This run uses the IHP SG13G2 PDK with a modified .lib file. The gates' delay, capacitance and power values were changed, so the results differ from those of the original IHP SG13G2. The other PDK files (.lef, .gds, wire RC) are unchanged.

### src/rtl/ycr_clk_ctrl_mc.sv
// rtl/ycr_clk_ctrl_mc.sv - multi-channel clock controller with per-channel sleep/wake handshake FSM
// Optional idle auto-sleep feature: define YCR_CLKCTRL_IDLE_EN.

module ycr_cg (
  input  logic clk,
  input  logic en,
  input  logic te,
  output logic clk_o
);
  logic en_q;

  // Enable captured while clk is low, so the AND below can never chop a high phase.
  always_ff @(negedge clk) en_q <= en | te;

  assign clk_o = clk & en_q;
endmodule

module ycr_clk_ctrl_mc #(
  parameter int NUM_CH    = 3,
  parameter int CNT_W     = 4,
  parameter int DRAIN_CYC = 2,
  parameter int WAKE_CYC  = 3,
  parameter int IDLE_W    = 8,
  parameter int IDLE_CYC  = 64
) (
  input  logic              clk,
  input  logic              rst,
  input  logic              test_mode,
  input  logic              test_rst,
  input  logic [NUM_CH-1:0] sleep_req_i,
  input  logic [NUM_CH-1:0] wake_req_i,
  input  logic [NUM_CH-1:0] busy_i,
  output logic              clk_alw_on_o,
  output logic              clk_dbgc_o,
  output logic [NUM_CH-1:0] clk_o,
  output logic [NUM_CH-1:0] clk_en_o,
  output logic [NUM_CH-1:0] sleep_ack_o,
  output logic [NUM_CH-1:0] rdy_o
);
  typedef enum logic [1:0] {ST_RUN = 2'd0, ST_DRAIN = 2'd1, ST_GATED = 2'd2, ST_WAKE = 2'd3} state_t;

  localparam logic [CNT_W-1:0] DRAIN_LD = CNT_W'((DRAIN_CYC == 0) ? 0 : DRAIN_CYC - 1);
  localparam logic [CNT_W-1:0] WAKE_LD  = CNT_W'((WAKE_CYC == 0) ? 0 : WAKE_CYC - 1);

  logic             ctrl_rst;
  state_t           state_q [NUM_CH];
  state_t           state_d [NUM_CH];
  logic [CNT_W-1:0] cnt_q   [NUM_CH];
  logic [CNT_W-1:0] cnt_d   [NUM_CH];
  logic [NUM_CH-1:0] en_d, ack_d, rdy_d, go_sleep, abort;

  assign ctrl_rst     = test_mode ? test_rst : rst;
  assign clk_alw_on_o = clk;
  assign clk_dbgc_o   = clk;

`ifdef YCR_CLKCTRL_IDLE_EN
  logic [IDLE_W-1:0] idle_q [NUM_CH];
  logic [IDLE_W-1:0] idle_d [NUM_CH];

  always_comb begin
    for (int i = 0; i < NUM_CH; i++) begin
      go_sleep[i] = sleep_req_i[i] | (idle_q[i] == IDLE_W'(IDLE_CYC));
      abort[i]    = wake_req_i[i] | busy_i[i];
    end
  end

  always_comb begin
    for (int i = 0; i < NUM_CH; i++) begin
      idle_d[i] = '0;
      if (state_q[i] == ST_RUN && state_d[i] == ST_RUN &&
          !busy_i[i] && !wake_req_i[i] && !sleep_req_i[i])
        idle_d[i] = (idle_q[i] < IDLE_W'(IDLE_CYC)) ? idle_q[i] + IDLE_W'(1) : idle_q[i];
    end
  end

  always_ff @(posedge clk or posedge ctrl_rst) begin
    if (ctrl_rst) begin
      for (int i = 0; i < NUM_CH; i++) idle_q[i] <= '0;
    end else begin
      for (int i = 0; i < NUM_CH; i++) idle_q[i] <= idle_d[i];
    end
  end
`else
  logic unused_busy;
  assign unused_busy = ^busy_i;
  assign go_sleep    = sleep_req_i;
  assign abort       = wake_req_i;
`endif

  always_ff @(posedge clk or posedge ctrl_rst) begin
    if (ctrl_rst) begin
      for (int i = 0; i < NUM_CH; i++) begin
        state_q[i] <= ST_RUN;
        cnt_q[i]   <= '0;
      end
      clk_en_o    <= '1;
      rdy_o       <= '1;
      sleep_ack_o <= '0;
    end else begin
      for (int i = 0; i < NUM_CH; i++) begin
        state_q[i] <= state_d[i];
        cnt_q[i]   <= cnt_d[i];
      end
      clk_en_o    <= en_d;
      rdy_o       <= rdy_d;
      sleep_ack_o <= ack_d;
    end
  end

  always_comb begin
    for (int i = 0; i < NUM_CH; i++) begin
      state_d[i] = state_q[i];
      cnt_d[i]   = cnt_q[i];
      case (state_q[i])
        ST_RUN: begin
          if (go_sleep[i] && !wake_req_i[i]) begin
            if (DRAIN_CYC == 0) begin
              state_d[i] = ST_GATED;
            end else begin
              state_d[i] = ST_DRAIN;
              cnt_d[i]   = DRAIN_LD;
            end
          end
        end
        ST_DRAIN: begin
          if (abort[i])
            state_d[i] = ST_RUN;
          else if (cnt_q[i] == '0)
            state_d[i] = ST_GATED;
          else
            cnt_d[i] = cnt_q[i] - CNT_W'(1);
        end
        ST_GATED: begin
          if (wake_req_i[i]) begin
            if (WAKE_CYC == 0) begin
              state_d[i] = ST_RUN;
            end else begin
              state_d[i] = ST_WAKE;
              cnt_d[i]   = WAKE_LD;
            end
          end
        end
        ST_WAKE: begin
          if (cnt_q[i] == '0)
            state_d[i] = ST_RUN;
          else
            cnt_d[i] = cnt_q[i] - CNT_W'(1);
        end
        default: begin
          state_d[i] = ST_RUN;
          cnt_d[i]   = '0;
        end
      endcase
    end
  end

  // Outputs are decoded from the next state so the registered flags line up with the state register.
  always_comb begin
    for (int i = 0; i < NUM_CH; i++) begin
      en_d[i]  = (state_d[i] != ST_GATED);
      ack_d[i] = (state_d[i] == ST_GATED);
      rdy_d[i] = (state_d[i] == ST_RUN);
    end
  end

  for (genvar g = 0; g < NUM_CH; g++) begin : g_cg
    ycr_cg u_cg (
      .clk   (clk),
      .en    (clk_en_o[g]),
      .te    (test_mode),
      .clk_o (clk_o[g])
    );
  end
endmodule
### config.mk
export PLATFORM = ihp-sg13g2
export DESIGN_NAME = ycr_clk_ctrl_mc
export DESIGN_NICKNAME = d
export VERILOG_FILES = /design/src/rtl/ycr_clk_ctrl_mc.sv
export SDC_FILE = /design/constraint.sdc
export NUM_CORES = 1
export LEC_CHECK = 0
export BUFFER_PORTS_ARGS = -buffer_cell sg13g2_buf_4
export CORE_MARGIN = 24
export CORE_UTILIZATION = 50
export DETAILED_ROUTE_END_ITERATION = 10
export GPL_TIMING_DRIVEN = 0
export LIB_FILES = /design/modified/sg13g2_stdcell_typ_1p20V_25C.lib
export PLACE_DENSITY = 0.88
export SLEW_MARGIN = 20
export SYNTH_ARGS = -nofsm -noshare
export SYNTH_HDL_FRONTEND = slang
export SYNTH_HIERARCHICAL = 1
export SYNTH_SLANG_ARGS = --single-unit
### constraint.sdc
create_clock -name clk -period 1.6 [get_ports clk]
set_input_delay 0.08 -clock clk [delete_from_list [all_inputs] [get_ports clk]]
set_output_delay 0.08 -clock clk [all_outputs]
set_load 0.02 [all_outputs]
### ihp-sg13g2_excerpts/config.mk
# From ihp-sg13g2/config.mk (excerpt)
# A value set with ?= is a default, which the design's own settings replace.
export DONT_USE_CELLS += \
sg13g2_lgcp_1 \
sg13g2_sighold \
sg13g2_slgcp_1 \
sg13g2_dfrbp_2
export IO_PLACER_V ?= Metal2
export IO_PLACER_H ?= Metal3
export MIN_ROUTING_LAYER    ?= Metal2
export MAX_ROUTING_LAYER    ?= Metal5
### ihp-sg13g2_excerpts/tech.lef
# From ihp-sg13g2/lef/sg13g2_tech.lef (excerpt)
LAYER Metal2
  TYPE ROUTING ;
  DIRECTION VERTICAL ;
  PITCH 0.48 ;
  WIDTH 0.20 ;
END Metal2
LAYER Metal3
  TYPE ROUTING ;
  DIRECTION HORIZONTAL ;
  PITCH 0.42 ;
  WIDTH 0.20 ;
END Metal3
LAYER Metal4
  TYPE ROUTING ;
  DIRECTION VERTICAL ;
  PITCH 0.48 ;
  WIDTH 0.20 ;
END Metal4
LAYER Metal5
  TYPE ROUTING ;
  DIRECTION HORIZONTAL ;
  PITCH 0.42 ;
  WIDTH 0.20 ;
END Metal5
# From ihp-sg13g2/lef/sg13g2_stdcell.lef (excerpt)
SITE CoreSite
  CLASS CORE ;
  SIZE 0.48 BY 3.78 ;
END CoreSite
### ihp-sg13g2_excerpts/setRC.tcl
# From ihp-sg13g2/setRC.tcl (excerpt)
# Resistance in kohm and capacitance in pF, per um of wire. Final timing uses extracted values instead.
set_layer_rc -layer Metal2 -resistance 2.53519E-03 -capacitance 1.69121E-04
set_layer_rc -layer Metal3 -resistance 1.54329E-03 -capacitance 1.82832E-04
set_layer_rc -layer Metal4 -resistance 6.31424E-04 -capacitance 1.66454E-04
set_layer_rc -layer Metal5 -resistance 6.84051E-04 -capacitance 8.57431E-05
set_wire_rc -signal -resistance 2.07259E-03 -capacitance 1.73072E-04
set_wire_rc -clock -resistance 2.48603E-03 -capacitance 1.44812E-04
### ihp-sg13g2_excerpts/modified/cells.lib
/* modified .lib: these are not the original PDK's values */
/* An excerpt, not the whole library; the values are the modified ones that the flow read. Cells:
   for some kinds of gate, the type with the most total area after synthesis of the first run. The
   tables are samples, cut to their first index points. Everything else is left out. */
/* /design/modified/sg13g2_stdcell_typ_1p20V_25C.lib (modified) */
library (sg13g2_stdcell_typ_1p20V_25C) {
  delay_model : table_lookup;
  capacitive_load_unit (1,pf);
  leakage_power_unit : "1pW";
  time_unit : "1ns";
  voltage_unit : "1V";
  input_threshold_pct_fall : 50;
  input_threshold_pct_rise : 50;
  nom_voltage : 1.2;
  output_threshold_pct_fall : 50;
  output_threshold_pct_rise : 50;
  slew_lower_threshold_pct_fall : 20;
  slew_lower_threshold_pct_rise : 20;
  slew_upper_threshold_pct_fall : 80;
  slew_upper_threshold_pct_rise : 80;
  power_lut_template (POWER_7x7ds1) {
    variable_1 : input_transition_time;
    variable_2 : total_output_net_capacitance;
  }
  lu_table_template (TIMING_DELAY_7x7ds1) {
    variable_1 : input_net_transition;
    variable_2 : total_output_net_capacitance;
  }
  power_lut_template (passive_POWER_7x1ds1) {
    variable_1 : input_transition_time;
  }
  cell (sg13g2_a21oi_1) {
    area : 9.072;
    cell_leakage_power : 59.528;
    pin (Y) {
      direction : "output";
      function : "!((A1*A2)+B1)";
      timing () {
        related_pin : "A1";
        timing_sense : negative_unate;
        timing_type : combinational;
        cell_rise (TIMING_DELAY_7x7ds1) {
          index_1 ("0.0186, 0.0966, 0.174");
          index_2 ("0.001, 0.0234");
          values ( \
            "0.0455029, 0.173342", \
            "0.0704684, 0.204827", \
            "0.0841345, 0.231298" \
          );
        }
      }
    }
    pin (A1) {
      direction : "input";
      capacitance : 0.00229058;
    }
    pin (A2) {
      direction : "input";
      capacitance : 0.00231761;
    }
    pin (B1) {
      direction : "input";
      capacitance : 0.0021875;
    }
  }
  cell (sg13g2_and2_1) {
    area : 9.072;
    cell_leakage_power : 119.721;
    pin (X) {
      direction : "output";
      function : "(A*B)";
      timing () {
        related_pin : "A";
        timing_sense : positive_unate;
        timing_type : combinational;
        cell_rise (TIMING_DELAY_7x7ds1) {
          index_1 ("0.0186, 0.0966, 0.174");
          index_2 ("0.001, 0.0234, 0.039");
          values ( \
            "0.0669605, 0.136433, 0.180573", \
            "0.0994721, 0.169927, 0.213991", \
            "0.120807, 0.192097, 0.236388" \
          );
        }
      }
    }
    pin (A) {
      direction : "input";
      capacitance : 0.00195777;
    }
    pin (B) {
      direction : "input";
      capacitance : 0.00195281;
    }
  }
  cell (sg13g2_buf_1) {
    area : 7.2576;
    cell_leakage_power : 90.4599;
    pin (X) {
      direction : "output";
      function : "A";
      timing () {
        related_pin : "A";
        timing_sense : positive_unate;
        timing_type : combinational;
        cell_rise (TIMING_DELAY_7x7ds1) {
          index_1 ("0.0186, 0.0966, 0.174");
          index_2 ("0.001, 0.0234");
          values ( \
            "0.0869766, 0.201801", \
            "0.145205, 0.261149", \
            "0.181629, 0.298863" \
          );
        }
      }
    }
    pin (A) {
      direction : "input";
      capacitance : 0.00226339;
    }
  }
  cell (sg13g2_dfrbpq_1) {
    area : 48.9888;
    cell_leakage_power : 357.361;
    pin (Q) {
      direction : "output";
      function : "IQ";
      timing () {
        related_pin : "CLK";
        timing_sense : non_unate;
        timing_type : rising_edge;
        cell_rise (TIMING_DELAY_7x7ds1) {
          index_1 ("0.0186, 0.0966, 0.174");
          index_2 ("0.001, 0.0234");
          values ( \
            "0.236031, 0.33455", \
            "0.292763, 0.39215", \
            "0.331524, 0.430727" \
          );
        }
      }
    }
    pin (CLK) {
      direction : "input";
      capacitance : 0.00282507;
      internal_power () {
        rise_power (passive_POWER_7x1ds1) {
          index_1 ("0.0186, 0.0966, 0.174");
          values ( \
            "0.0108259, 0.0104473, 0.0104732" \
          );
        }
      }
    }
    pin (D) {
      direction : "input";
      capacitance : 0.00144801;
    }
    pin (RESET_B) {
      direction : "input";
      capacitance : 0.00518839;
    }
    ff (IQ,IQN) {
      clear : "RESET_B'";
      clocked_on : "CLK";
      next_state : "D";
    }
  }
  cell (sg13g2_inv_1) {
    area : 5.4432;
    cell_leakage_power : 39.062;
    pin (Y) {
      direction : "output";
      function : "!(A)";
      timing () {
        related_pin : "A";
        timing_sense : negative_unate;
        timing_type : combinational;
        cell_rise (TIMING_DELAY_7x7ds1) {
          index_1 ("0.0186, 0.0966, 0.174");
          index_2 ("0.001, 0.0234, 0.039");
          values ( \
            "0.020976, 0.0865948, 0.1307", \
            "0.0406301, 0.129927, 0.175789", \
            "0.0504485, 0.164251, 0.215462" \
          );
        }
      }
    }
    pin (A) {
      direction : "input";
      capacitance : 0.00283878;
    }
  }
  cell (sg13g2_mux2_1) {
    area : 18.144;
    cell_leakage_power : 100.999;
    pin (X) {
      direction : "output";
      function : "(!S*A0)+(S*A1)";
      timing () {
        related_pin : "A0";
        timing_sense : positive_unate;
        timing_type : combinational;
        cell_rise (TIMING_DELAY_7x7ds1) {
          index_1 ("0.0186, 0.0966, 0.174");
          index_2 ("0.001, 0.0234, 0.039");
          values ( \
            "0.125975, 0.238582, 0.309363", \
            "0.182603, 0.295741, 0.366676", \
            "0.221138, 0.3357, 0.406863" \
          );
        }
      }
    }
    pin (A0) {
      direction : "input";
      capacitance : 0.00191858;
    }
    pin (A1) {
      direction : "input";
      capacitance : 0.00199038;
    }
    pin (S) {
      direction : "input";
      capacitance : 0.00348471;
    }
  }
  cell (sg13g2_nand2b_1) {
    area : 9.072;
    cell_leakage_power : 92.605;
    pin (Y) {
      direction : "output";
      function : "!(!A_N*B)";
      timing () {
        related_pin : "A_N";
        timing_sense : positive_unate;
        timing_type : combinational;
        cell_rise (TIMING_DELAY_7x7ds1) {
          index_1 ("0.0186, 0.0966, 0.174");
          index_2 ("0.001, 0.0234");
          values ( \
            "0.0604243, 0.136373", \
            "0.0991117, 0.175723", \
            "0.123511, 0.200823" \
          );
        }
      }
    }
    pin (A_N) {
      direction : "input";
      capacitance : 0.00188343;
    }
    pin (B) {
      direction : "input";
      capacitance : 0.00254131;
    }
  }
  cell (sg13g2_nor2b_1) {
    area : 9.072;
    cell_leakage_power : 109.417;
    pin (Y) {
      direction : "output";
      function : "!(A+!B_N)";
      timing () {
        related_pin : "A";
        timing_sense : negative_unate;
        timing_type : combinational;
        cell_rise (TIMING_DELAY_7x7ds1) {
          index_1 ("0.0186, 0.0966");
          index_2 ("0.001, 0.0234, 0.039");
          values ( \
            "0.0540427, 0.257175, 0.395132", \
            "0.0891288, 0.311141, 0.449274" \
          );
        }
      }
      internal_power () {
        related_pin : "B_N";
        rise_power (POWER_7x7ds1) {
          index_1 ("0.0186, 0.0966");
          index_2 ("0.001, 0.0234, 0.039");
          values ( \
            "0.00266316, 0.00276525, 0.00275796", \
            "0.00260235, 0.00273303, 0.00279021" \
          );
        }
      }
    }
    pin (A) {
      direction : "input";
      capacitance : 0.00298195;
    }
    pin (B_N) {
      direction : "input";
      capacitance : 0.00231125;
    }
  }
  cell (sg13g2_o21ai_1) {
    area : 9.072;
    cell_leakage_power : 65.8528;
    pin (Y) {
      direction : "output";
      function : "!((A1+A2)*B1)";
      timing () {
        related_pin : "A1";
        timing_sense : negative_unate;
        timing_type : combinational;
        cell_rise (TIMING_DELAY_7x7ds1) {
          index_1 ("0.0186, 0.0966, 0.174");
          index_2 ("0.001, 0.0234, 0.039");
          values ( \
            "0.0808782, 0.270589, 0.400491", \
            "0.115371, 0.309799, 0.440043", \
            "0.1378, 0.343356, 0.474077" \
          );
        }
      }
      internal_power () {
        related_pin : "B1";
        rise_power (POWER_7x7ds1) {
          index_1 ("0.0186, 0.0966, 0.174");
          index_2 ("0.001, 0.0234, 0.039");
          values ( \
            "0.00165709, 0.00215961, 0.00215215", \
            "0.00150703, 0.00192866, 0.00196679", \
            "0.00165211, 0.00178712, 0.00192054" \
          );
        }
      }
    }
    pin (A1) {
      direction : "input";
      capacitance : 0.00259609;
    }
    pin (A2) {
      direction : "input";
      capacitance : 0.00257226;
    }
    pin (B1) {
      direction : "input";
      capacitance : 0.00247142;
    }
  }
  cell (sg13g2_or2_1) {
    area : 9.072;
    cell_leakage_power : 48.2559;
    pin (X) {
      direction : "output";
      function : "(A+B)";
      timing () {
        related_pin : "A";
        timing_sense : positive_unate;
        timing_type : combinational;
        cell_rise (TIMING_DELAY_7x7ds1) {
          index_1 ("0.0186, 0.0966, 0.174");
          index_2 ("0.001, 0.0234, 0.039");
          values ( \
            "0.059185, 0.128458, 0.174063", \
            "0.0982069, 0.168029, 0.21369", \
            "0.123372, 0.194107, 0.239724" \
          );
        }
      }
    }
    pin (A) {
      direction : "input";
      capacitance : 0.00207375;
    }
    pin (B) {
      direction : "input";
      capacitance : 0.00192958;
    }
  }
  cell (sg13g2_tiehi) {
    area : 7.2576;
    cell_leakage_power : 52.8402;
    pin (L_HI) {
      direction : "output";
      function : "1";
    }
  }
}
(results with the modified .lib)
The excerpt's cells in the synthesized netlist of the first run
- cells by type (library cell ; number ; area of all instances (µm²)):
    dfrbpq_1 ; 30 ; 1469.7
    o21ai_1 ; 18 ; 163.3
    nor2b_1 ; 13 ; 117.9
    mux2_1 ; 5 ; 90.7
    inv_1 ; 15 ; 81.6
    nand2b_1 ; 9 ; 81.6
    a21oi_1 ; 8 ; 72.6
    and2_1 ; 6 ; 54.4
    or2_1 ; 5 ; 45.4
    buf_1 ; 3 ; 21.8
    tiehi ; 3 ; 21.8
    other types (14) ; 44 ; 426.2
    total ; 159 ; 2647.1

(results with the modified .lib)
==> impl_metrics.env, run 1 <==
export IMPL_worst_setup_path_end_kind="primary output"
export IMPL_fin_nets=224
export IMPL_setup_viol=6
export IMPL_synth_seq_cells=30
export IMPL_syn_num_nets=172
export IMPL_synth_top_area_share_pct=55.52
export IMPL_drtIter0Drc=78
export IMPL_max_slew_margin_pct=84.26
export IMPL_drive_gt1_share_pct=19.34
export IMPL_post_synth_top_count_cell="dfrbpq_1"
export IMPL_routabilityCongestion=0.5182
export IMPL_vias=1280
export IMPL_die_h_um=120.8
export IMPL_cp_required_ns=1.52
export IMPL_wirelength_mm=4.646
export IMPL_power_leakage_nw=101.4
export IMPL_critPathKind="reg -> out"
export IMPL_setup_worst_path_start_class="flop"
export IMPL_io_pin_count=27
export IMPL_postRouteAntennaNets=0
export IMPL_place_ws_ns=0.1304
export IMPL_yosysSeqAreaShare_pct=55.52
export IMPL_worstPathCellList="and2_1 > buf_8"
export IMPL_synthCells=159
export IMPL_maxCapViolCount=0
export IMPL_grt_first_pass_wirelength_mm=7.488
export IMPL_wl_per_cell_um=21.92
export IMPL_avgSynthCellArea_um2=16.65
export IMPL_synth_cell_type_count=25
export IMPL_critical_path_slowest_cell="dfrbpq_1"
export IMPL_dieArea_um2=14580
export IMPL_synth_top_cell_by_area="dfrbpq_1"
export IMPL_cts_tree="built"
export IMPL_grt_max_degree=9
export IMPL_grt_overflow=0
export IMPL_drv_slew=0
export IMPL_timing_rr_start="state_q[0]$_DFF_PP0_"
export IMPL_hold_class="in -> async"
export IMPL_yosysWarningCount=6
export IMPL_portBuffers=23
export IMPL_vias_per_cell=6.038
export IMPL_worstMarginPinSlew_ns=0.3946
export IMPL_path_max_fanout=1
export IMPL_grtUsageTotal_pct=5.050
export IMPL_critPathBufInv=1
export IMPL_failed_checks="negative setup slack"
export IMPL_area_delta_synth_final_pct=27.42
export IMPL_syn_area_um2=2647
export IMPL_dp_hpwl_mm=3.342
export IMPL_status="finished, violations left"
export IMPL_synth_common_cells="dfrbpq_1, o21ai_1, inv_1, nor2b_1, nor2_1"
export IMPL_taps=0
export IMPL_powerDensity_nw_per_um2=928.9
export IMPL_core_area_um2=4932
export IMPL_rsz0062_at_grt="true"
export IMPL_first_pass_iters=4
export IMPL_cp_arrival_ns=1.82
export IMPL_num_rows=18
export IMPL_insertedDiodeCount=0
export IMPL_antenna_found_initial=0
export IMPL_synth_top_flop_cell="dfrbpq_1"
export IMPL_vdd_drop_max_v=0.004368
export IMPL_clkLatencyLatePin_ns=0.57
export IMPL_grt_pass1_vias=1237
export IMPL_drv_fanout=0
export IMPL_drc=0
export IMPL_die_w_um=120.8
export IMPL_cpPeakStageDelay_ns=0.26
export IMPL_final_util_pct=68.40
export IMPL_clk_pin_slew_worst_paths_ns=0.07
export IMPL_critPathTopFamily="flip-flops"
export IMPL_clock_skew_ns=0.06099
export IMPL_critPathLaunch="g_cg[1].u_cg/en_q$_DFF_N_"
export IMPL_yosys_top_cells_area="dfrbpq_1, o21ai_1, nor2b_1, mux2_1, inv_1"
export IMPL_final_hold_violation_count=0
export IMPL_initial_core_util_pct=53.68
export IMPL_setup_ws_ns=-0.3022
==> routing by layer <==
metal	share of wire, %	wire length, µm	track usage (%)	vias to the layer above
Metal5	0	0	0	-
Metal4	3.2	149	0	0
Metal3	45	2079	7.871	42
Metal2	52	2417	12.93	581
Metal1	-	-	-	657
==> registers in the layout, indices dropped and copies added (netlist names) <==
register,cells
state_q,6
cnt_q,12
sleep_ack_o,3
clk_en_o,3
rdy_o,3
g_cg.u_cg/en_q,3
==> cells by family (layout without fill, tap and decap cells) <==
kind of cell	Yosys count	count (layout)	synth area share [%]
compound gates	34	34	12.47
buf+inv	19	72	4.250
flops	30	30	55.52
other cells	3	3	0.8225
mux	5	5	3.427
simple gates	68	68	23.51
==> what timing repair did <==
item                                   in CTS  in global routing
hold buffers                                6                  0
setup endpoints to repair                   6                  7
gates resized for setup                     3                  1
endpoints found under the hold margin      21                  0
setup buffers                               0                  0
==> worst reg2reg max path: cells and delay by family, from the launching register on <==
| family | cells | stage delay (ns) |
|---|---|---|
| buffers and inverters | 2 | 0.41 |
| flip-flops | 1 | 0.29 |
| AO/OA/AOI/OAI | 3 | 0.41 |
| AND/OR/NAND/NOR | 1 | 0.17 |
==> cell usage in the layout (no fill, tap or decap), types with 5 or more instances in the layout <==
master          n
nand2b_1        9
or2_1           5
nor2b_1        13
nor2_1         11
and2_1          6
inv_1          17
mux2_1          5
nand2_1         6
nand3_1         7
a21oi_1         8
o21ai_1        18
buf_4          33
buf_1          11
dfrbpq_1       30
dlygate4sd3_1   6
==> report_power, final <==
part,switching (mW),total [mW],internal [mW]
Combinational,0.391,0.758,0.367
Clock,0.362,0.940,0.578
Sequential,0.106,1.43,1.33
==> metrics by stage <==
step | power, mW | instances | instance area, µm² | TNS [ns] | hold WS, ns
2_1_floorplan | 2.055 | 159 | 2647 | 0 | 0.1758
3_3_place_gp | 2.413 | 182 | 2981 | -11.78 | 0.3095
3_5_place_dp | 2.472 | 190 | 3039 | 0 | 0.3095
4_1_cts | 3.132 | 212 | 3371 | -0.9342 | 0.4300
5_1_grt | 3.321 | 212 | 3373 | -1.145 | 0.4406
6_report | 3.133 | 212 | 3373 | -0.8818 | 0.4391
==> worst paths after layout <==
kind,end,slack [ns],cells past startpoint
min in group clk,clk_en_o[1]$_DFF_PP1_,0.46,3
worst max-delay path,clk_o[1],-0.30,2
worst max register to register,cnt_q[2]$_DFFE_PP0P_,0.12,6
worst min register to register,cnt_q[1]$_DFFE_PP0P_,0.46,1
max in group asynchronous,cnt_q[7]$_DFFE_PP0P_,0.79,5
worst min-delay path,cnt_q[4]$_DFFE_PP0P_,0.44,4
==> cell type report <==
type | instances | area (µm²)
Inverter | 12 | 65.32
Timing Repair Buffer | 32 | 419.1
Buffer | 4 | 30.84
Sequential cell | 30 | 1470
Tie cell | 3 | 21.77
Clock inverter | 5 | 27.22
Clock buffer | 19 | 295.7
Multi-Input combinational cell | 107 | 1043
Fill cell | 243 | 1559
(Power assumes the default switching activity.)
==> run 2, diff against run 1 <==
Settings changed: ABC_AREA set to 1, CORE_ASPECT_RATIO set to 0.8.
(results with the modified .lib)
==> impl_metrics.env, run 2 <==
export IMPL_failed_checks="negative setup slack"
export IMPL_grt_overflow=0
export IMPL_wirelength_mm=4.365
export IMPL_wl_per_cell_um=17.89
export IMPL_yosysSeqAreaShare_pct=54.51
export IMPL_drv_slew=0
export IMPL_insertedDiodeCount=0
export IMPL_critical_path_slowest_cell="dfrbpq_1"
export IMPL_io_pin_count=27
export IMPL_portBuffers=23
export IMPL_synth_top_area_share_pct=54.51
export IMPL_final_util_pct=69.23
export IMPL_synth_common_cells="nand2_1, inv_1, dfrbpq_1, a21oi_1"
export IMPL_synth_seq_cells=30
export IMPL_synth_top_cell_by_area="dfrbpq_1"
export IMPL_drv_fanout=0
export IMPL_synth_cell_type_count=18
export IMPL_critPathBufInv=2
export IMPL_syn_area_um2=2696
export IMPL_critPathTopFamily="flip-flops"
export IMPL_drtIter0Drc=53
export IMPL_power_leakage_nw=101.9
export IMPL_worstPathCellList="nand2_2 > inv_2 > buf_8"
export IMPL_largest_reg_flops=12
export IMPL_top_register="cnt_q"
export IMPL_antenna_found_initial=0
export IMPL_fin_cells=244
export IMPL_grt_max_degree=9
export IMPL_path_max_fanout=1
export IMPL_first_pass_iters=4
export IMPL_largestRegisters="cnt_q (12), state_q (6)"
export IMPL_postRouteAntennaNets=0
export IMPL_vias_per_cell=5.107
export IMPL_final_hold_violation_count=0
export IMPL_worst_setup_path_end_kind="primary output"
export IMPL_critPathKind="reg -> out"
export IMPL_yosys_top_cells_area="dfrbpq_1, nand2_1, inv_1, a21oi_1, nand3_1"
export IMPL_cp_required_ns=1.52
export IMPL_taps=0
export IMPL_grtUsageTotal_pct=4.651
export IMPL_powerDensity_nw_per_um2=940.9
export IMPL_setup_ws_ns=-0.2825
export IMPL_grt_pass1_vias=1271
export IMPL_dieArea_um2=14790
export IMPL_die_h_um=113.7
export IMPL_setup_viol=6
export IMPL_grt_first_pass_wirelength_mm=7.524
export IMPL_drc=0
export IMPL_mostFrequentLayoutCells="nand2_1, inv_1, buf_4, dfrbpq_1, a21oi_1"
export IMPL_maxCapViolCount=0
export IMPL_num_rows=16
export IMPL_core_area_um2=4964
export IMPL_status="finished, violations left"
export IMPL_fin_nets=253
export IMPL_clk_pin_slew_worst_paths_ns=0.06
export IMPL_hold_class="in -> async"
export IMPL_rsz0062_at_grt="true"
export IMPL_drive_gt1_share_pct=20.90
export IMPL_clkLatencyLatePin_ns=0.57
export IMPL_area_delta_synth_final_pct=27.46
export IMPL_cpPeakStageDelay_ns=0.27
export IMPL_clock_skew_ns=0.05943
export IMPL_avgSynthCellArea_um2=14.12
export IMPL_vias=1246
export IMPL_routabilityCongestion=0.5388
export IMPL_layout_commonest_cell="nand2_1"
export IMPL_syn_num_nets=204
export IMPL_cp_arrival_ns=1.80
export IMPL_initial_core_util_pct=54.31
export IMPL_placed_cells=218
export IMPL_die_w_um=130.1
export IMPL_yosysWarningCount=6
export IMPL_synth_top_flop_cell="dfrbpq_1"
export IMPL_cts_tree="built"
export IMPL_vdd_drop_max_v=0.01183
export IMPL_worstMarginPinSlew_ns=0.4255
export IMPL_dp_hpwl_mm=3.211
export IMPL_synthCells=191
export IMPL_setup_worst_path_start_class="flop"
export IMPL_holdWs_ns=0.2712
export IMPL_post_synth_top_count_cell="nand2_1"
export IMPL_place_ws_ns=-0.4654
export IMPL_max_slew_margin_pct=83.03
[run 2: power breakdown]
part | total, mW | internal (mW) | switching (mW)
registers | 1.46 | 1.35 | 0.114
clock network | 1.01 | 0.614 | 0.398
logic | 0.761 | 0.317 | 0.443
total | 3.23 | 2.28 | 0.955
[run 2: timing repair]
item | 4_1_cts | 5_1_grt
pin swaps | 2 | 1
setup buffers | 0 | 0
hold buffers | 7 | 0
hold endpoints to repair | 20 | 0
setup endpoints to repair | 6 | 6
resized for setup | 3 | 0
[run 2: worst register-to-register path: cells and delay by family, from the launching register on]
family	cells	stage delay (ns)
AO/OA/AOI/OAI	2	0.15
buffers and inverters	1	0.69
AND/OR/NAND/NOR	1	0.12
flip-flops	1	0.33
[run 2: worst paths after layout]
| check | from | cells past startpoint | to | slack (ns) |
|---|---|---|---|---|
| worst max-delay path | g_cg[2].u_cg/en_q$_DFF_N_ | 3 | clk_o[2] | -0.28 |
| worst min-delay path | rst | 3 | state_q[3]$_DFF_PP0_ | 0.27 |
| worst max register to register | state_q[2]$_DFF_PP0_ | 4 | cnt_q[7]$_DFFE_PP0P_ | 0.14 |
| worst min register to register | cnt_q[7]$_DFFE_PP0P_ | 2 | cnt_q[7]$_DFFE_PP0P_ | 0.39 |
| max in group asynchronous | test_mode | 6 | state_q[2]$_DFF_PP0_ | 0.17 |
| min in group clk | cnt_q[7]$_DFFE_PP0P_ | 2 | cnt_q[7]$_DFFE_PP0P_ | 0.39 |
[run 2: stage by stage]
stage	area, µm²	power, mW	TNS [ns]
3_3_place_gp	3030	2.484	-27.79
6_report	3436	3.233	-0.8274
2_1_floorplan	2696	2.102	-11.07
5_1_grt	3436	3.473	-1.068
4_1_cts	3436	3.246	-0.8848
3_5_place_dp	3059	2.512	-3.962
[run 2: logic make-up (layout without fill, tap and decap cells)]
family          Yosys count  count (layout)  synth area share, %
buf+inv                  47             100                10.03
simple gates             84              84                24.90
flops                    30              30                54.51
other cells               3               3               0.8076
compound gates           27              27                9.754
[run 2: routing by layer]
layer   track usage, %  routed length [µm]
Metal5               0                   0
Metal4               0                  49
Metal2           11.57                2307
Metal3           7.593                2008
[run 2: area by class of cell]
cell class              count  area [µm²]
fillers                   228        1528
flip-flops and latches     30        1470
multi-input cells         111       934.4
repair buffers             29       404.6
clock buffers              22       324.8
inverters                  39       217.7
clock inverters             8       48.99
tie cells                   3       21.77
plain buffers               2       14.52
==> run 3, diff against run 2 <==
Settings changed: CORE_ASPECT_RATIO 0.8 to not set, SYNTH_HIERARCHICAL 1 to not set.
(results with the modified .lib)
==> impl_metrics.env, run 3 <==
export IMPL_cts_tree="built"
export IMPL_clock_skew_ns=0.05764
export IMPL_grt_max_degree=9
export IMPL_synth_cell_type_count=18
export IMPL_setup_ws_ns=-0.3047
export IMPL_largestRegisters="cnt_q (12), state_q (6)"
export IMPL_cp_required_ns=1.52
export IMPL_critical_path_slowest_cell="dfrbpq_1"
export IMPL_grt_first_pass_wirelength_mm=7.394
export IMPL_grt_pass1_vias=1226
export IMPL_first_pass_iters=4
export IMPL_yosys_top_cells_area="dfrbpq_1, nand2_1, inv_1, nand3_1, o21ai_1"
export IMPL_wirelength_mm=4.515
export IMPL_maxCapViolCount=0
export IMPL_final_hold_violation_count=0
export IMPL_crit_end="clk_o[1]"
export IMPL_drtIter0Drc=78
export IMPL_stdcell_area_um2=3431
export IMPL_reg2reg_to="cnt_q[7]$_DFFE_PP0P_"
export IMPL_synth_top_flop_cell="dfrbpq_1"
export IMPL_dieArea_um2=14730
export IMPL_syn_area_um2=2693
export IMPL_post_synth_top_count_cell="nand2_1"
export IMPL_r2r_cells=4
export IMPL_vias_per_cell=5.124
export IMPL_insertedDiodeCount=0
export IMPL_drc=0
export IMPL_mostFrequentLayoutCells="nand2_1, inv_1, buf_4, dfrbpq_1, nand3_1"
export IMPL_comb_power_share_pct=24.1
export IMPL_taps=0
export IMPL_placed_cells=218
export IMPL_p_switching_uw=966.6
export IMPL_layout_commonest_cell="nand2_1"
export IMPL_num_rows=18
export IMPL_timing_rr_start="state_q[2]$_DFF_PP0_"
export IMPL_cts_setup_buffers=0
export IMPL_portBuffers=23
export IMPL_yosysSeqAreaShare_pct=54.58
export IMPL_powerDensity_nw_per_um2=940.3
export IMPL_postRouteAntennaNets=0
export IMPL_place_area_um2=3070
export IMPL_fin_cells=241
export IMPL_initial_core_util_pct=54.24
export IMPL_hold_class="in -> async"
export IMPL_max_slew_margin_pct=84.83
export IMPL_swShare_pct=29.96
export IMPL_die_w_um=121.4
export IMPL_synth_seq_cells=30
export IMPL_drive_gt1_share_pct=21.16
export IMPL_largest_reg_flops=12
export IMPL_drv_fanout=0
export IMPL_clkLatencyLatePin_ns=0.57
export IMPL_drv_slew=0
export IMPL_dp_hpwl_mm=3.223
export IMPL_grt_overflow=0
export IMPL_internal_power_mw=2.260
export IMPL_avgSynthCellArea_um2=14.25
export IMPL_synth_top_cell_by_area="dfrbpq_1"
export IMPL_yosysWarningCount=1
export IMPL_synth_common_cells="nand2_1, inv_1, dfrbpq_1, nand3_1, o21ai_1"
export IMPL_clk_pin_slew_worst_paths_ns=0.07
export IMPL_wl_per_cell_um=18.73
export IMPL_io_pin_count=27
export IMPL_p_clk_share_pct=30.6
export IMPL_critPathKind="reg -> out"
export IMPL_worstMarginPinSlew_ns=0.3804
export IMPL_core_area_um2=4964
export IMPL_grtUsageTotal_pct=4.852
export IMPL_vdd_drop_max_v=0.004067
export IMPL_cp_arrival_ns=1.82
export IMPL_power_leakage_nw=100.7
export IMPL_die_h_um=121.4
export IMPL_setup_worst_path_start_class="flop"
export IMPL_path_max_fanout=1
export IMPL_failed_checks="negative setup slack"
export IMPL_critPathLaunch="g_cg[1].u_cg.en_q$_DFF_N_"
export IMPL_rsz0062_at_grt="true"
export IMPL_status="finished, violations left"
export IMPL_synth_top_area_share_pct=54.58
export IMPL_vias=1235
export IMPL_synthCells=189
export IMPL_top_register="cnt_q"
export IMPL_reg2reg_slack_ns=0.08
export IMPL_antenna_found_initial=0
export IMPL_p_seq_share_pct=45.3
export IMPL_routabilityCongestion=0.4837
export IMPL_holdWs_ns=0.2222
export IMPL_area_delta_synth_final_pct=27.43
export IMPL_setup_viol=6
export IMPL_worst_setup_path_end_kind="primary output"
export IMPL_worstPathCellList="nand2_2 > inv_2 > buf_8"
export IMPL_fin_nets=252
export IMPL_cpPeakStageDelay_ns=0.27
-- run 3: cell types whose count changed in the layout (fill, tap and decap cells not counted) --
cell / previous run / this run
nand4_1: 2 / 0
buf_1: 9 / 11
nor2_1: 6 / 7
a21oi_1: 11 / 9
a21o_1: 2 / 1
inv_1: 41 / 38
nand2_1: 55 / 43
nand2b_1: 4 / 6
o21ai_1: 10 / 15
buf_4: 34 / 33
a221oi_1: 0 / 1
nand3_1: 10 / 16
nor2_2: 1 / 2
-- run 3: worst min-delay path by stage --
stage | cells after the start | slack [ns] | endpoint | startpoint
after CTS | 3 | 0.22 | state_q[5]$_DFF_PP0_ | rst
after global placement | 2 | 0.34 | clk_alw_on_o | clk
after detailed placement | 2 | 0.34 | clk_alw_on_o | clk
after global routing | 3 | 0.24 | state_q[5]$_DFF_PP0_ | rst
after floorplan | 1 | 0.25 | clk_alw_on_o | clk
final | 3 | 0.22 | state_q[5]$_DFF_PP0_ | rst
-- run 3: power groups by stage --
stage	clock, mW	combinational (mW)	sequential [mW]
after floorplan	0.169	0.487	1.47
after global placement	0.310	0.713	1.48
after detailed placement	0.310	0.747	1.48
after CTS	1.00	0.775	1.46
after global routing	1.08	0.887	1.49
final	0.987	0.777	1.46
-- run 3: repair_timing --
action / 4_1_cts / 5_1_grt
hold endpoints to repair: 14 / 0
pin swaps: 3 / 0
gates cloned: 0 / 0
endpoints found under the setup margin: 6 / 6
hold buffers: 7 / 0
gates resized for setup: 9 / 0
-- run 3: logic make-up after synthesis --
logic type / Yosys count / share of synthesized area, %
flip-flops: 30 / 54.58
other: 1 / 0.2696
AND/OR/NAND/NOR: 80 / 23.86
buffers and inverters: 48 / 10.45
AO/OA/AOI/OAI: 30 / 10.85
-- run 3: through the flow --
| step | power [mW] | TNS [ns] | worst slack [ns] | util, % |
|---|---|---|---|---|
| after floorplan | 2.125 | -11.07 | -0.4099 | - |
| after global placement | 2.504 | -27.12 | -1.009 | 61.26 |
| after detailed placement | 2.537 | -3.222 | -0.4036 | 61.84 |
| after CTS | 3.241 | -0.9360 | -0.3218 | 69.12 |
| after global routing | 3.457 | -1.158 | -0.4158 | 69.12 |
| final | 3.226 | -0.8876 | -0.3047 | 69.12 |
-- run 3: layout make-up --
cell class / instances / area [µm²]
Clock buffer: 20 / 303.0
Sequential cell: 30 / 1470
Inverter: 36 / 201.4
Timing Repair Buffer: 29 / 404.6
Multi-Input combinational cell: 110 / 945.3
Fill cell: 245 / 1533
Clock inverter: 8 / 48.99
Buffer: 5 / 36.29
Tie cell: 3 / 21.77
-- run 3: worst max-delay path, delay by kind of cell, from the launching register on --
family / cells / cell delay, ns
flops: 1 / 0.27
simple gates: 1 / 0.06
buf+inv: 2 / 0.17
-- run 3: metal layers --
layer   wire length (µm)  global-route usage, %
Metal5                 0                      0
Metal3              1804                  7.319
Metal2              2558                  12.74
Metal4               152                      0
